File: src/rtl/instr_fetch_unit.sv
// Instruction fetch unit: word fetch, halfword split, small PC-tagged buffer.
// One memory request in flight at most; redirects flush and restart fetch.
module instr_fetch_unit #(
    parameter int                    ADDR_WIDTH = 32,
    parameter int                    FIFO_DEPTH = 4,
    parameter logic [ADDR_WIDTH-1:0] RESET_PC   = '0
) (
    input  logic                  clk,
    input  logic                  n_reset,
    output logic                  mem_req,
    output logic [ADDR_WIDTH-1:0] mem_addr,
    input  logic                  mem_ack,
    input  logic [31:0]           mem_rdata,
    input  logic                  redirect_valid,
    input  logic [ADDR_WIDTH-1:0] redirect_pc,
    input  logic                  stall,
    output logic                  instr_valid,
    input  logic                  instr_ready,
    output logic [15:0]           instr,
    output logic [ADDR_WIDTH-1:0] instr_pc,
    output logic                  fifo_empty
);

    localparam int PW = $clog2(FIFO_DEPTH);
    localparam int CW = PW + 1;
    localparam logic [ADDR_WIDTH-1:0] ONE  = ADDR_WIDTH'(1);
    localparam logic [ADDR_WIDTH-1:0] FOUR = ADDR_WIDTH'(4);

    typedef enum logic [1:0] {
        S_IDLE,
        S_REQ,
        S_DISCARD
    } state_t;

    state_t                state_q;
    logic [ADDR_WIDTH-1:0] fetch_pc_q;
    logic                  mem_req_q;
    logic [ADDR_WIDTH-1:0] mem_addr_q;

    logic [15:0]           ibuf_q [FIFO_DEPTH];
    logic [ADDR_WIDTH-1:0] pbuf_q [FIFO_DEPTH];
    logic [PW-1:0]         rd_ptr_q;
    logic [PW-1:0]         wr_ptr_q;
    logic [CW-1:0]         count_q;
    logic [CW-1:0]         count_d;

    logic [ADDR_WIDTH-1:0] redir_pc;
    logic [ADDR_WIDTH-1:0] pc_word;
    logic [ADDR_WIDTH-1:0] pc_hi_half;
    logic [ADDR_WIDTH-1:0] next_word;
    logic                  can_req;
    logic                  ack_ok;
    logic                  two_half;
    logic [1:0]            push_cnt;
    logic                  pop;
    logic [15:0]           push_d0;
    logic [PW-1:0]         wr_ptr_p1;

    // Halfword addresses only: bit0 of the target is dropped.
    assign redir_pc   = redirect_pc & ~ONE;
    assign pc_word    = {fetch_pc_q[ADDR_WIDTH-1:2], 2'b00};
    assign pc_hi_half = {fetch_pc_q[ADDR_WIDTH-1:2], 2'b10};
    assign next_word  = pc_word + FOUR;

    // A request needs room for both halves of a word.
    assign can_req  = (count_q <= CW'(FIFO_DEPTH - 2));
    assign ack_ok   = (state_q == S_REQ) && mem_ack && !redirect_valid;
    assign two_half = !fetch_pc_q[1];
    assign push_cnt = !ack_ok ? 2'd0 : (two_half ? 2'd2 : 2'd1);
    assign push_d0  = two_half ? mem_rdata[31:16] : mem_rdata[15:0];
    assign wr_ptr_p1 = wr_ptr_q + PW'(1);

    assign fifo_empty  = (count_q == '0);
    assign instr_valid = !fifo_empty && !stall && !redirect_valid;
    assign pop         = instr_valid && instr_ready;
    assign instr       = ibuf_q[rd_ptr_q];
    assign instr_pc    = pbuf_q[rd_ptr_q];
    assign mem_req     = mem_req_q;
    assign mem_addr    = mem_addr_q;

    assign count_d = count_q + CW'(push_cnt) - CW'(pop);

    // Fetch sequencer: issue, hold until ack, drop data across redirects.
    always_ff @(posedge clk or negedge n_reset) begin
        if (!n_reset) begin
            state_q    <= S_IDLE;
            fetch_pc_q <= RESET_PC;
            mem_req_q  <= 1'b0;
            mem_addr_q <= {RESET_PC[ADDR_WIDTH-1:2], 2'b00};
        end else begin
            unique case (state_q)
                S_IDLE: begin
                    if (redirect_valid) begin
                        fetch_pc_q <= redir_pc;
                    end else if (can_req) begin
                        state_q    <= S_REQ;
                        mem_req_q  <= 1'b1;
                        mem_addr_q <= pc_word;
                    end
                end
                S_REQ: begin
                    if (redirect_valid) begin
                        fetch_pc_q <= redir_pc;
                        if (mem_ack) begin
                            state_q   <= S_IDLE;
                            mem_req_q <= 1'b0;
                        end else begin
                            state_q <= S_DISCARD;
                        end
                    end else if (mem_ack) begin
                        fetch_pc_q <= next_word;
                        state_q    <= S_IDLE;
                        mem_req_q  <= 1'b0;
                    end
                end
                S_DISCARD: begin
                    if (redirect_valid) begin
                        fetch_pc_q <= redir_pc;
                    end
                    if (mem_ack) begin
                        state_q   <= S_IDLE;
                        mem_req_q <= 1'b0;
                    end
                end
                default: begin
                    state_q   <= S_IDLE;
                    mem_req_q <= 1'b0;
                end
            endcase
        end
    end

    // Instruction buffer: push one or two halves on ack, pop on handshake.
    always_ff @(posedge clk or negedge n_reset) begin
        if (!n_reset) begin
            rd_ptr_q <= '0;
            wr_ptr_q <= '0;
            count_q  <= '0;
            for (int i = 0; i < FIFO_DEPTH; i++) begin
                ibuf_q[i] <= '0;
                pbuf_q[i] <= '0;
            end
        end else if (redirect_valid) begin
            rd_ptr_q <= '0;
            wr_ptr_q <= '0;
            count_q  <= '0;
        end else begin
            if (ack_ok) begin
                ibuf_q[wr_ptr_q] <= push_d0;
                pbuf_q[wr_ptr_q] <= fetch_pc_q;
                if (two_half) begin
                    ibuf_q[wr_ptr_p1] <= mem_rdata[15:0];
                    pbuf_q[wr_ptr_p1] <= pc_hi_half;
                end
            end
            wr_ptr_q <= wr_ptr_q + PW'(push_cnt);
            rd_ptr_q <= rd_ptr_q + PW'(pop);
            count_q  <= count_d;
        end
    end

endmodule

File: config.mk
export PLATFORM = ihp-sg13g2
export DESIGN_NAME = instr_fetch_unit
export DESIGN_NICKNAME = d
export VERILOG_FILES = /design/src/rtl/instr_fetch_unit.sv
export SDC_FILE = /design/constraint.sdc
export NUM_CORES = 1
export LEC_CHECK = 0
export BUFFER_PORTS_ARGS = -buffer_cell sg13g2_buf_2
export CORE_ASPECT_RATIO = 1.25
export CORE_UTILIZATION = 60
export CTS_BUF_LIST = sg13g2_buf_8
export CTS_CLUSTER_DIAMETER = 120
export DETAILED_ROUTE_END_ITERATION = 6
export PLACE_DENSITY = 0.92
export SYNTH_ARGS = -nofsm -noshare
export SYNTH_HDL_FRONTEND = slang
export SYNTH_SLANG_ARGS = --single-unit
export TNS_END_PERCENT = 50
File: constraint.sdc
create_clock -name clk -period 1.75 [get_ports clk]
set_input_delay 0.0875 -clock clk [delete_from_list [all_inputs] [get_ports clk]]
set_output_delay 0.0875 -clock clk [all_outputs]
set_load 0.03 [all_outputs]
; Yosys cells after proc, flatten, opt, wreduce, memory -nomap -nowiden
; Index checks and enable logic that the tools add are counted.
[totals]
register_bits = 264
latch_bits = 0
mem_bits_rw = 0
mem_bits_ro = 0
input_bits = 70
output_inout_bits = 83
word_cells = 98
mem_count = 0
[classes]
addsub = 6
n_mul = 0
n_div = 0
n_lt_le_gt_ge = 6
eq_ne = 7
shifts = 0
n_mux = 40
bitwise = 4
n_reduce_logical = 20
[op_table]
columns = operator, count
row1 = 128-bit bitwise mux, 2
row2 = 32-bit 2-to-1 mux, 7
row3 = 64-bit bitwise mux, 2
row4 = 32-bit demux with 2-bit select, 2
row5 = 128-bit 2-to-1 mux, 1
row6 = 16-bit 2-to-1 mux, 5
row7 = 32-bit binary-select mux with 2-bit select, 1
row8 = 16-bit demux with 2-bit select, 2
row9 = 64-bit 2-to-1 mux, 1
row10 = 32-bit one-hot mux with 2 select lines, 1
row11 = 32-bit by 3-bit adder with 32-bit output (second input constant), 1
row12 = 16-bit binary-select mux with 2-bit select, 1
row13 = 2-bit 2-to-1 mux, 9
row14 = 3-bit >= comparator (second input constant), 3
row15 = 2-bit NOT with 3-bit output, 3
row16 = 3-bit AND reduction, 3
row17 = 1-bit logical AND, 7
row18 = 3-bit by 1-bit < comparator with 1-bit output (second input constant), 2
row19 = 2-bit one-hot mux with 3 select lines, 1
row20 = 2-bit by 1-bit inequality test with 1-bit output (second input constant), 2
row21 = 2-bit inequality test (second input constant), 2
row22 = 2-bit AND reduction, 2
row23 = 2-bit OR reduction, 2
row24 = 3-bit by 2-bit adder with 3-bit output, 1
row25 = other kinds (16), 20

; Logic depth before layout (Yosys ltp)
; Gate-level depths: netlist (run 1).
[logic_depth]
word_depth = 8
ltp_mapped = 10
depth_no_buf = 5

; Least setup slack after synthesis (run 1)
; OpenSTA, ideal clock, no wires.
[synth_path]
kind = flip-flop to flip-flop
start = register count_q[0]
end = register count_q[2]
arrival_ns = 1.277
required_time_ns = 1.612
slack_ns = 0.335
stages_incl_launch_ff = 8
cell_sequence = dfrbpq_1 > buf_2 > nor3_1 > nand3b_1 > buf_1 > a22oi_1 > or3_1 > a221oi_1
[synth_between]
elab_chain_cells = 7
elab_cells_between_ends = 8
classes_between = add/sub (2) / mux (1) / reduce/logical (5)
[synth_lines]
columns = item, line
row1 = from (decl), 44  ; logic [CW-1:0] count_q;
row2 = from (signal assigned), 158  ; count_q <= count_d;
row3 = 3-bit zero test, 73  ; assign fifo_empty = (count_q == '0);
row4 = named net fifo_empty, 21  ; output logic fifo_empty
row5 = 1-bit zero test, 74  ; assign instr_valid = !fifo_empty && !stall && !redirect_valid;
row6 = 1-bit logical AND (2 in series), 74
row7 = 1-bit logical AND, 75  ; assign pop = instr_valid && instr_ready;
row8 = 3-bit by 1-bit subtractor with 3-bit output, 81  ; assign count_d = count_q + CW'(push_cnt) - CW'(pop);
row9 = 3-bit 2-to-1 mux, 143  ; end else if (redirect_valid) begin
; The timed path passes the listed nets, and every way through them passes these cells.
; A chain may end at the register's enable or synchronous reset.

; Worst setup path after layout (run 1)
[layout_path]
start = input mem_ack
end = register pbuf_q[73] (netlist name)
[layout_between]
elab_chain_cells = 3
[layout_lines]
columns = item, line
row1 = from (decl), 12  ; input logic mem_ack,
row2 = 1-bit logical AND (2 in series), 67  ; assign ack_ok = (state_q == S_REQ) && mem_ack && !redirect_valid;
row3 = 2-bit AND reduction (no line), n/a
row4 = "to (signal, indexed assignment)", 150  ; pbuf_q[wr_ptr_q] <= fetch_pc_q;
row5 = "to (signal, indexed assignment)", 153  ; pbuf_q[wr_ptr_p1] <= pc_hi_half;
row6 = to (decl), 41  ; logic [ADDR_WIDTH-1:0] pbuf_q [FIFO_DEPTH];
; Every way passes these cells.

==> results of run 1 <==
-- sequential cells by signal, summed over array words and instances, names as in the netlist --
signal	flops
mem_req	1
count_q	3
pbuf_q	128
fetch_pc_q	31
rd_ptr_q	2
ibuf_q	64
wr_ptr_q	2
mem_addr	30
state_q	2
-- metal layers --
metal   up-vias  global-route usage
Metal5        -                   0
Metal4        7             0.00762
Metal3      482               0.168
Metal2     5005               0.328
Metal1     4914                   -
-- Yosys cell counts (6+ instances only) --
master,instances
nand2_1,134
and2_1,13
a22oi_1,80
nand3b_1,6
inv_1,26
nand4_1,11
buf_1,56
mux2_1,108
nor3_1,14
o21ai_1,151
nor2_1,47
dfrbpq_1,263
buf_4,14
a21oi_1,42
nand3_1,19
mux4_1,48
buf_2,43
-- cells by family after synthesis --
| group | count (synthesis) | synth area share |
|---|---|---|
| and+or+nand+nor | 289 | 0.108 |
| AOI/OAI and AO/OA | 281 | 0.117 |
| DFF | 263 | 0.554 |
| muxes | 156 | 0.163 |
| buffers and inverters | 144 | 0.0551 |
| xor gates and xnor gates | 5 | 0.00312 |
| other | 1 | 0.000312 |
-- worst max-delay path: cells and delay by family --
kind | cells | cell delay (ns)
buf+inv | 4 | 0.95
simple gates | 3 | 0.47
mux | 1 | 0.22
-- final timing paths --
| path | slack (ns) | from | to | cells after the start |
|---|---|---|---|---|
| min | 0.02 | redirect_pc[16] | fetch_pc_q[16] | 3 |
| max | 0.18 | mem_ack | pbuf_q[73] | 8 |
| min reg2reg | 0.27 | pbuf_q[96] | pbuf_q[96] | 1 |
| max reg2reg | 0.18 | wr_ptr_q[1] | ibuf_q[52] | 8 |
| max in group asynchronous | 0.92 | n_reset | mem_addr[13] | 4 |
| min in group asynchronous | 0.25 | n_reset | pbuf_q[37] | 2 |
-- area by class of cell --
| cell class | count | area [um2] |
|---|---|---|
| fill | 1557 | 11600 |
| clock buffer | 49 | 1160 |
| clock inverter | 1 | 5.44 |
| sequential | 263 | 12900 |
| multi-input combinational | 731 | 9100 |
| timing repair buffer | 345 | 2940 |
| tie | 2 | 14.5 |
| inverter | 26 | 142 |
-- power by group through the flow --
stage          registers, mW  logic, mW  clock network (mW)
2_1_floorplan           11.4       2.63                   0
3_3_place_gp            11.4       3.95                   0
3_5_place_dp            11.5       4.08                   0
4_1_cts                 11.4       4.15                3.59
5_1_grt                 11.5       4.48                3.82
6_report                11.4       4.16                3.59
-- through the flow --
stage	hold WS [ns]	instances	area (um2)	setup WS, ns	util
6_report	0.0247	1417	26200	0.176	0.693
3_3_place_gp	0.240	1363	25000	0.306	0.661
4_1_cts	0.00948	1417	26200	0.136	0.693
2_1_floorplan	0.143	1140	23300	0.335	-
5_1_grt	0.0103	1417	26200	0.0671	0.693
3_5_place_dp	0.243	1363	25000	0.256	0.661
==> reports/metrics.yaml, run 1 <==
pwr:
  pwr-share-seq: 0.596
  peakVddDrop_mv: 11.1
  power_switching_mw: 4.69
  p_leak_nw: 928
  finalPower_mw: 19.2
  clkPwrFrac: 0.187
  power.internal_mw: 14.5
  powerDensity_nw_per_um2: 731
  switching_share: 0.244
  combPwrFrac: 0.217
clocking:
  cts_root_buffer: "buf_8"
  cts_tree: "built"
  path_clk_slew_ns: 0.03
  cts.htree.levels: 3
  clockBufferDepth: 3
  cts.sinks: 263
  cts_resized: 0
  insertion_delay_ns: 0.28
  postCtsSetupRepairBufs: 0
  hold_buffers: 4
  numCtsBuffers: 42
min_path:
  hold_path.class: "in -> reg"
routing:
  vias: 10408
  drt_iter0_markers: 868
  first_pass_iters: 5
  vias_per_cell: 7.35
  wl_per_cell_um: 35.2
  drc: 0
  dr.max_layer_used: "Metal5"
  dr_wl_metal4_um: 3080
  wl_metal3_um: 20200
  wl_metal2_um: 26500
  drtAntennaViolNets: 0
  routed_wl_um: 49800
global_routing:
  grt_pass1_wl_um: 76300
  grt_start_max_net_pins: 9
  gr-total-overflow: 0
  antenna_found_initial: 0
  grt.total_usage: 0.121
  grt_pass1_vias: 10294
die:
  die_w_um: 211
  n_tap_cell: 0
  boundaryPins: 153
  start_util: 0.615
  coreArea_um2: 37900
  dieArea_um2: 53900
  rows: 57
  chipHeight_um: 255
setup_path:
  crit_required_ns: 1.91
  crit_slowest_cell: "dlygate4sd3_1"
  worstSetupStartpointType: "input pin"
  crit_type: "in -> reg"
  cp_data_arrival_time_ns: 1.73
  path_cells: "dlygate4sd3_1, buf_2, and2_1, nand2_1, nor3_1, buf_1, buf_1, mux2_1"
  worstSetupEndpointType: "flip-flop"
  cp_max_fo: 8
  worst_path_most_repeated_cell: "buf_1"
  max_stage_delay_ns: 0.39
synthesis:
  yosysUniqueCellTypes: 36
  ys_seq_area_frac: 0.554
  ys.flop_type: "dfrbpq_1"
  synth_top_area_cell: "dfrbpq_1"
  syn_area_um2: 23300
  synth.top_cells.by_area: "dfrbpq_1, mux2_1, mux4_1"
  syn_avg_cell_area_um2: 20.4
  netlist.area_leader.share: 0.554
  synthCells: 1139
  yosys_register_bits: 263
  ys_warn_count: 1
layout:
  diodes: 0
  final_net_count: 1481
  drive_gt1_frac: 0.169
  syn2layout_area_growth_pct: 12.7
  final_common_cell: "dfrbpq_1"
  final_cell_mix: "dfrbpq_1, buf_2, buf_1, o21ai_1, nand2_1"
timing:
  tns_ns: 0
  min_period_ns: 1.57
  finalCritPeriodShare: 0.899
  drv_fanout: 0
  fmax_mhz: 635
  slew_headroom: 0.789
  skew_ns: 0.00595
  hold_viol: 0
  setup_viol: 0
  slew_viol_final: 0
  rsz0062_at_grt: "no"
  worstMarginPinSlew_ns: 0.529
run_status:
  status: "finished, final reports clean"
placement:
  gp_congestion: 0.535
  io_buffers: 149
  dp_hpwl_um: 36800
run:
  drv_cap: 0
Power figures use the tool's default switching activity.
==> inputs of run 2 (changes only) <==
--- a/config.mk
+++ b/config.mk
@@ -7,11 +7,11 @@
 export LEC_CHECK = 0
 export BUFFER_PORTS_ARGS = -buffer_cell sg13g2_buf_2
 export CORE_ASPECT_RATIO = 1.25
-export CORE_UTILIZATION = 60
+export CORE_UTILIZATION = 50
 export CTS_BUF_LIST = sg13g2_buf_8
 export CTS_CLUSTER_DIAMETER = 120
 export DETAILED_ROUTE_END_ITERATION = 6
-export PLACE_DENSITY = 0.92
+export PLACE_DENSITY = 0.8
 export SYNTH_ARGS = -nofsm -noshare
 export SYNTH_HDL_FRONTEND = slang
 export SYNTH_SLANG_ARGS = --single-unit
==> reports/metrics.yaml, run 2 (synthesis gave the netlist of run 1 again) <==
run_status:
  status: "finished, final reports clean"
timing:
  slew_headroom: 0.851  # +0.0621
  min_period_ns: 1.57  # -0.00399 ns
  tns_ns: 0  # unchanged
  slew_viol_final: 0  # unchanged
  rsz0062_at_grt: "no"
  hold_viol: 0  # unchanged
  setup_viol: 0  # unchanged
  setup_slack_ns: 0.180  # +0.00399 ns
  fin_hold_ws_ns: 0.0229  # -0.00183 ns
  worstMarginPinSlew_ns: 0.373  # -0.156 ns
  fmax_mhz: 637  # +0.25%
  drv_fanout: 0  # unchanged
  skew_ns: 0.00828  # +0.00234 ns
  finalCritPeriodShare: 0.897  # -0.00228
clocking:
  postCtsSetupRepairBufs: 0  # unchanged
  cts.sinks: 263  # unchanged
  numCtsBuffers: 42  # unchanged
  path_clk_slew_ns: 0.03  # about the same
  cts_root_buffer: "buf_8"
  insertion_delay_ns: 0.28  # about the same
  clockBufferDepth: 3  # unchanged
  cts.htree.levels: 3  # unchanged
  cts_tree: "built"
layout:
  final_cell_mix: "dfrbpq_1, buf_1, buf_2, o21ai_1, nand2_1"
  final_net_count: 1484  # +0.20%
  top_register: "pbuf_q"
  syn2layout_area_growth_pct: 12.8  # about the same
  fillers: 2335  # +50%
  top_regs: "pbuf_q (128), ibuf_q (64), fetch_pc_q (31)"
  drive_gt1_frac: 0.163  # -0.00529
  largest_register_ffs: 128  # unchanged
  multi_input_area_um2: 9100  # unchanged
  regArea_um2: 12900  # unchanged
  final_common_cell: "dfrbpq_1"
  diodes: 0  # unchanged
pwr:
  combPwrFrac: 0.214  # -0.003
  clkPwrFrac: 0.188  # about the same
  powerDensity_nw_per_um2: 725  # -0.90%
  peakVddDrop_mv: 9.28  # -16%
  power_switching_mw: 4.53  # -3.4%
  switching_share: 0.238  # -0.00629
  pwr-share-seq: 0.598  # +0.002
  power.internal_mw: 14.5  # about the same
  p_leak_nw: 1400  # +50%
routing:
  routed_wl_um: 47800  # -4.2%
  wl_metal2_um: 25300  # -4.4%
  first_pass_iters: 4  # -1
  drc: 0  # unchanged
  dr_wl_metal4_um: 2200  # -29%
  vias: 9920  # -4.7%
  drt_iter0_markers: 630  # -27%
  vias_per_cell: 6.99  # -4.9%
  drtAntennaViolNets: 0  # unchanged
  wl_per_cell_um: 33.6  # -4.4%
  wl_metal3_um: 20200  # -0.12%
run:
  drv_cap: 0  # unchanged
die:
  die_w_um: 228  # +8.0%
  chipHeight_um: 276  # +8.2%
  boundaryPins: 153  # unchanged
  n_tap_cell: 0  # unchanged
  dieArea_um2: 63000  # +17%
  rows: 63  # +11%
  start_util: 0.508  # -0.107
  coreArea_um2: 45800  # +21%
global_routing:
  grt_pass1_vias: 10222  # -0.70%
  grt_start_max_net_pins: 9  # unchanged
  gr-total-overflow: 0  # unchanged
  grt.total_usage: 0.0985  # -0.0227
  antenna_found_initial: 0  # unchanged
  grt_pass1_wl_um: 73100  # -4.2%
placement:
  io_buffers: 149  # unchanged
  gp_congestion: 0.534  # -0.28%
  pre_cts_ws_ns: 0.224  # -0.0326 ns
  dp_hpwl_um: 36700  # -0.19%
setup_path:
  worstSetupEndpointType: "flip-flop"
  crit_required_ns: 1.91  # about the same
  worstSetupStartpointType: "input pin"
  cp_data_arrival_time_ns: 1.73  # about the same
  cp-startpoint: "mem_ack"
  r2r_start: "state_q[0]"
  crit_type: "in -> reg"
  rrSetupSlack_ns: 0.21  # +0.03 ns
  cp_max_fo: 8  # unchanged
min_path:
  hold_path.startpoint: "redirect_pc[24]"
  hold_path.class: "in -> reg"
[run 2: changes by cell type in the layout (fill, tap and decap cells not counted)]
cell / change
dlygate4sd3_1: +1
buf_8: +2
buf_1: +9
buf_4: -6
buf_2: -3
[run 2: power groups by stage]
stage                     clock [mW]  combinational, mW  sequential (mW)
after floorplan                    0               2.63             11.4
after global placement             0               3.97             11.4
after detailed placement           0               4.08             11.5
after CTS                       3.59               4.11             11.4
after global routing            3.83               4.42             11.5
final                           3.58               4.07             11.4
[run 2: timing repair]
action | in CTS | in global routing
resized for setup | 0 | 0
endpoints found under the hold margin | 6 | 0
hold buffers | 5 | 0
endpoints found under the setup margin | 0 | 0
[run 2: layout make-up]
type                    instances  share of cell area
flip-flops and latches        263               0.491
multi-input cells             731               0.347
repair buffers                348               0.112
clock buffers                  49              0.0440
inverters                      26             0.00539
tie cells                       2            0.000553
clock inverters                 1            0.000207
[run 2: path summary, 6_finish.rpt]
| check | endpoint | cells after the start |
|---|---|---|
| max reg2reg | ibuf_q[38] | 7 |
| min in group asynchronous | mem_addr[27] | 2 |
| max in group asynchronous | pbuf_q[125] | 4 |
| max | ibuf_q[38] | 9 |
| min | fetch_pc_q[24] | 3 |
| min reg2reg | pbuf_q[96] | 1 |
[run 2: metal layers]
metal   global-route usage  part of all wire
Metal2               0.254              0.53
Metal3               0.146              0.42
Metal4             0.00376             0.046
Metal5                   0           0.00050
[run 2: per-stage QoR]
step | power (mW) | std cells | util | instance area [um2]
after floorplan | 14.0 | 1140 | - | 23300
after global placement | 15.4 | 1365 | 0.546 | 25000
after detailed placement | 15.5 | 1365 | 0.546 | 25000
after CTS | 19.1 | 1420 | 0.573 | 26200
after global routing | 19.8 | 1420 | 0.573 | 26200
final | 19.0 | 1420 | 0.573 | 26200
[run 2: critical path, cell delays in order]
cell	delay, ns
dlygate4sd3_1	0.37
buf_2	0.11
and2_1	0.14
nand2_1	0.13
nor3_1	0.24
buf_1	0.27
buf_1	0.24
nor2_1	0.08
a21oi_1	0.07
==> inputs of run 3 (changes only) <==
--- a/config.mk
+++ b/config.mk
@@ -11,7 +11,8 @@
 export CTS_BUF_LIST = sg13g2_buf_8
 export CTS_CLUSTER_DIAMETER = 120
 export DETAILED_ROUTE_END_ITERATION = 6
-export PLACE_DENSITY = 0.8
+export GPL_TIMING_DRIVEN = 0
+export PLACE_DENSITY = 0.75
 export SYNTH_ARGS = -nofsm -noshare
 export SYNTH_HDL_FRONTEND = slang
 export SYNTH_SLANG_ARGS = --single-unit
==> reports/metrics.yaml, run 3 (synthesis gave the netlist of run 1 again) <==
run_status:
  status: "finished, final reports clean"
clocking:
  path_clk_slew_ns: 0.03  # about the same
  numCtsBuffers: 42  # unchanged
  cts_tree: "built"
  insertion_delay_ns: 0.29  # about the same
  cts_root_buffer: "buf_8"
  cts.htree.levels: 3  # unchanged
  clockBufferDepth: 3  # unchanged
  cts.sinks: 263  # unchanged
layout:
  regArea_um2: 12900  # unchanged
  top_regs: "pbuf_q (128), ibuf_q (64), fetch_pc_q (31)"
  diodes: 0  # unchanged
  drive_gt1_frac: 0.216  # +0.0525
  multi_input_area_um2: 9110  # +0.16%
  utilization: 0.592  # +0.0189
  syn2layout_area_growth_pct: 16.5
  fillers: 2301  # -1.5%
  largest_register_ffs: 128  # unchanged
  final_net_count: 1551  # +4.5%
  fin_cells: 1487  # +4.7%
  final_cell_mix: "dfrbpq_1, buf_2, buf_1, o21ai_1, nand2_1"
  top_register: "pbuf_q"
  final_common_cell: "dfrbpq_1"
pwr:
  peakVddDrop_mv: 13.2  # +42%
  powerDensity_nw_per_um2: 716  # -1.3%
  finalPower_mw: 19.4  # +2.0%
  p_leak_nw: 1350  # -3.1%
global_routing:
  antenna_found_initial: 0  # unchanged
  grt_pass1_vias: 10852  # +6.2%
  gr-total-overflow: 0  # unchanged
  grt_start_max_net_pins: 9  # unchanged
  grt.total_usage: 0.120  # +0.0219
  grt_pass1_wl_um: 85700  # +17%
routing:
  vias_per_cell: 7.35  # +5.3%
  routed_wl_um: 59000  # +24%
  first_pass_iters: 5  # +1
  drc: 0  # unchanged
  drtAntennaViolNets: 0  # unchanged
  wl_per_cell_um: 39.7  # +18%
  vias: 10935  # +10%
  wl_metal3_um: 25100  # +25%
  drt_iter0_markers: 689  # +9.4%
  wl_metal2_um: 29400  # +16%
  dr.max_layer_used: "Metal5"
  dr_wl_metal4_um: 4410  # +100%
die:
  dieArea_um2: 63000  # unchanged
  rows: 63  # unchanged
  chipHeight_um: 276  # unchanged
  die_w_um: 228  # unchanged
  boundaryPins: 153  # unchanged
  start_util: 0.508  # unchanged
  coreArea_um2: 45800  # unchanged
  n_tap_cell: 0  # unchanged
timing:
  slew_headroom: 0.817  # -0.0345
  drv_fanout: 0  # unchanged
  hold_viol: 0  # unchanged
  fmax_mhz: 602  # -5.5%
  setup_viol: 0  # unchanged
  skew_ns: 0.0111  # +0.00280 ns
  worstMarginPinSlew_ns: 0.460  # +0.0865 ns
  finalCritPeriodShare: 0.949  # +0.0520
  slew_viol_final: 0  # unchanged
  setup_slack_ns: 0.0893  # -0.0910 ns
  min_period_ns: 1.66  # +0.0910 ns
placement:
  pre_cts_ws_ns: -0.288  # -0.512 ns
  dp_hpwl_um: 46000  # +25%
  gp_congestion: 0.513  # -3.9%
  io_buffers: 149  # unchanged
  placedCellCount: 1421  # +4.1%
setup_path:
  worstSetupStartpointType: "flip-flop"
  cp_data_arrival_time_ns: 1.80  # +0.07 ns
  worstSetupEndpointType: "flip-flop"
  crit_required_ns: 1.89  # -0.02 ns
  cp_max_fo: 8  # unchanged
  crit_type: "reg -> reg"
run:
  drv_cap: 0  # unchanged
min_path:
  hold_path.class: "in -> reg"
-- run 3: path summary, 6_finish.rpt --
kind | slack, ns | endpoint | cells past startpoint | from
worst max-delay path | 0.09 | pbuf_q[14] | 11 | state_q[0]
worst min-delay path | 0.007 | fetch_pc_q[1] | 3 | redirect_pc[1]
worst max register to register | 0.09 | pbuf_q[14] | 11 | state_q[0]
worst min register to register | 0.28 | pbuf_q[64] | 1 | pbuf_q[64]
max in group asynchronous | 0.49 | ibuf_q[36] | 6 | n_reset
min in group asynchronous | 0.43 | ibuf_q[62] | 3 | n_reset
-- run 3: worst max-delay path, stage by stage (launching register included) --
cell	delay, ns
dfrbpq_1	0.17
buf_2	0.08
buf_2	0.11
and2_1	0.10
buf_2	0.11
and2_1	0.10
buf_2	0.09
nand3b_1	0.09
buf_2	0.16
buf_2	0.14
buf_1	0.22
o21ai_1	0.15
-- run 3: cell type report --
cell class | instances | share of cell area
tie | 2 | 0.000535
clock buffer | 49 | 0.0426
multi-input combinational | 731 | 0.336
buffer | 118 | 0.0421
sequential | 263 | 0.475
timing repair buffer | 297 | 0.0981
inverter | 26 | 0.00529
clock inverter | 1 | 0.000201
-- run 3: repair_timing --
| action | 4_1_cts | 5_1_grt |
|---|---|---|
| hold buffers | 4 | 1 |
| setup buffers | 0 | 11 |
| endpoints found under the setup margin | 140 | 199 |
| resized for setup | 29 | 29 |
| pin swaps | 0 | 4 |
| hold endpoints to repair | 5 | 1 |
-- run 3: metrics by stage --
| step | instance area [um2] | setup TNS [ns] | hold WS, ns |
|---|---|---|---|
| finish | 27100 | 0 | 0.00698 |
| global route | 27100 | -0.0105 | 0.000864 |
| CTS | 26900 | 0 | 0.000525 |
| detailed placement | 25600 | -14.34 | 0.246 |
| global placement | 24600 | -438.31 | 0.244 |
| floorplan | 23300 | 0 | 0.143 |
-- run 3: per-layer routing --
| metal | global-route usage | up-vias |
|---|---|---|
| Metal1 | - | 5062 |
| Metal2 | 0.304 | 5317 |
| Metal3 | 0.181 | 554 |
| Metal4 | 0.00841 | 2 |
| Metal5 | 0 | - |
-- run 3: where the power goes --
| group | total [mW] | internal, mW | switching (mW) |
|---|---|---|---|
| Combinational | 4.49 | 1.95 | 2.55 |
| Sequential | 11.3 | 10.6 | 0.639 |
| Clock | 3.63 | 2.06 | 1.56 |
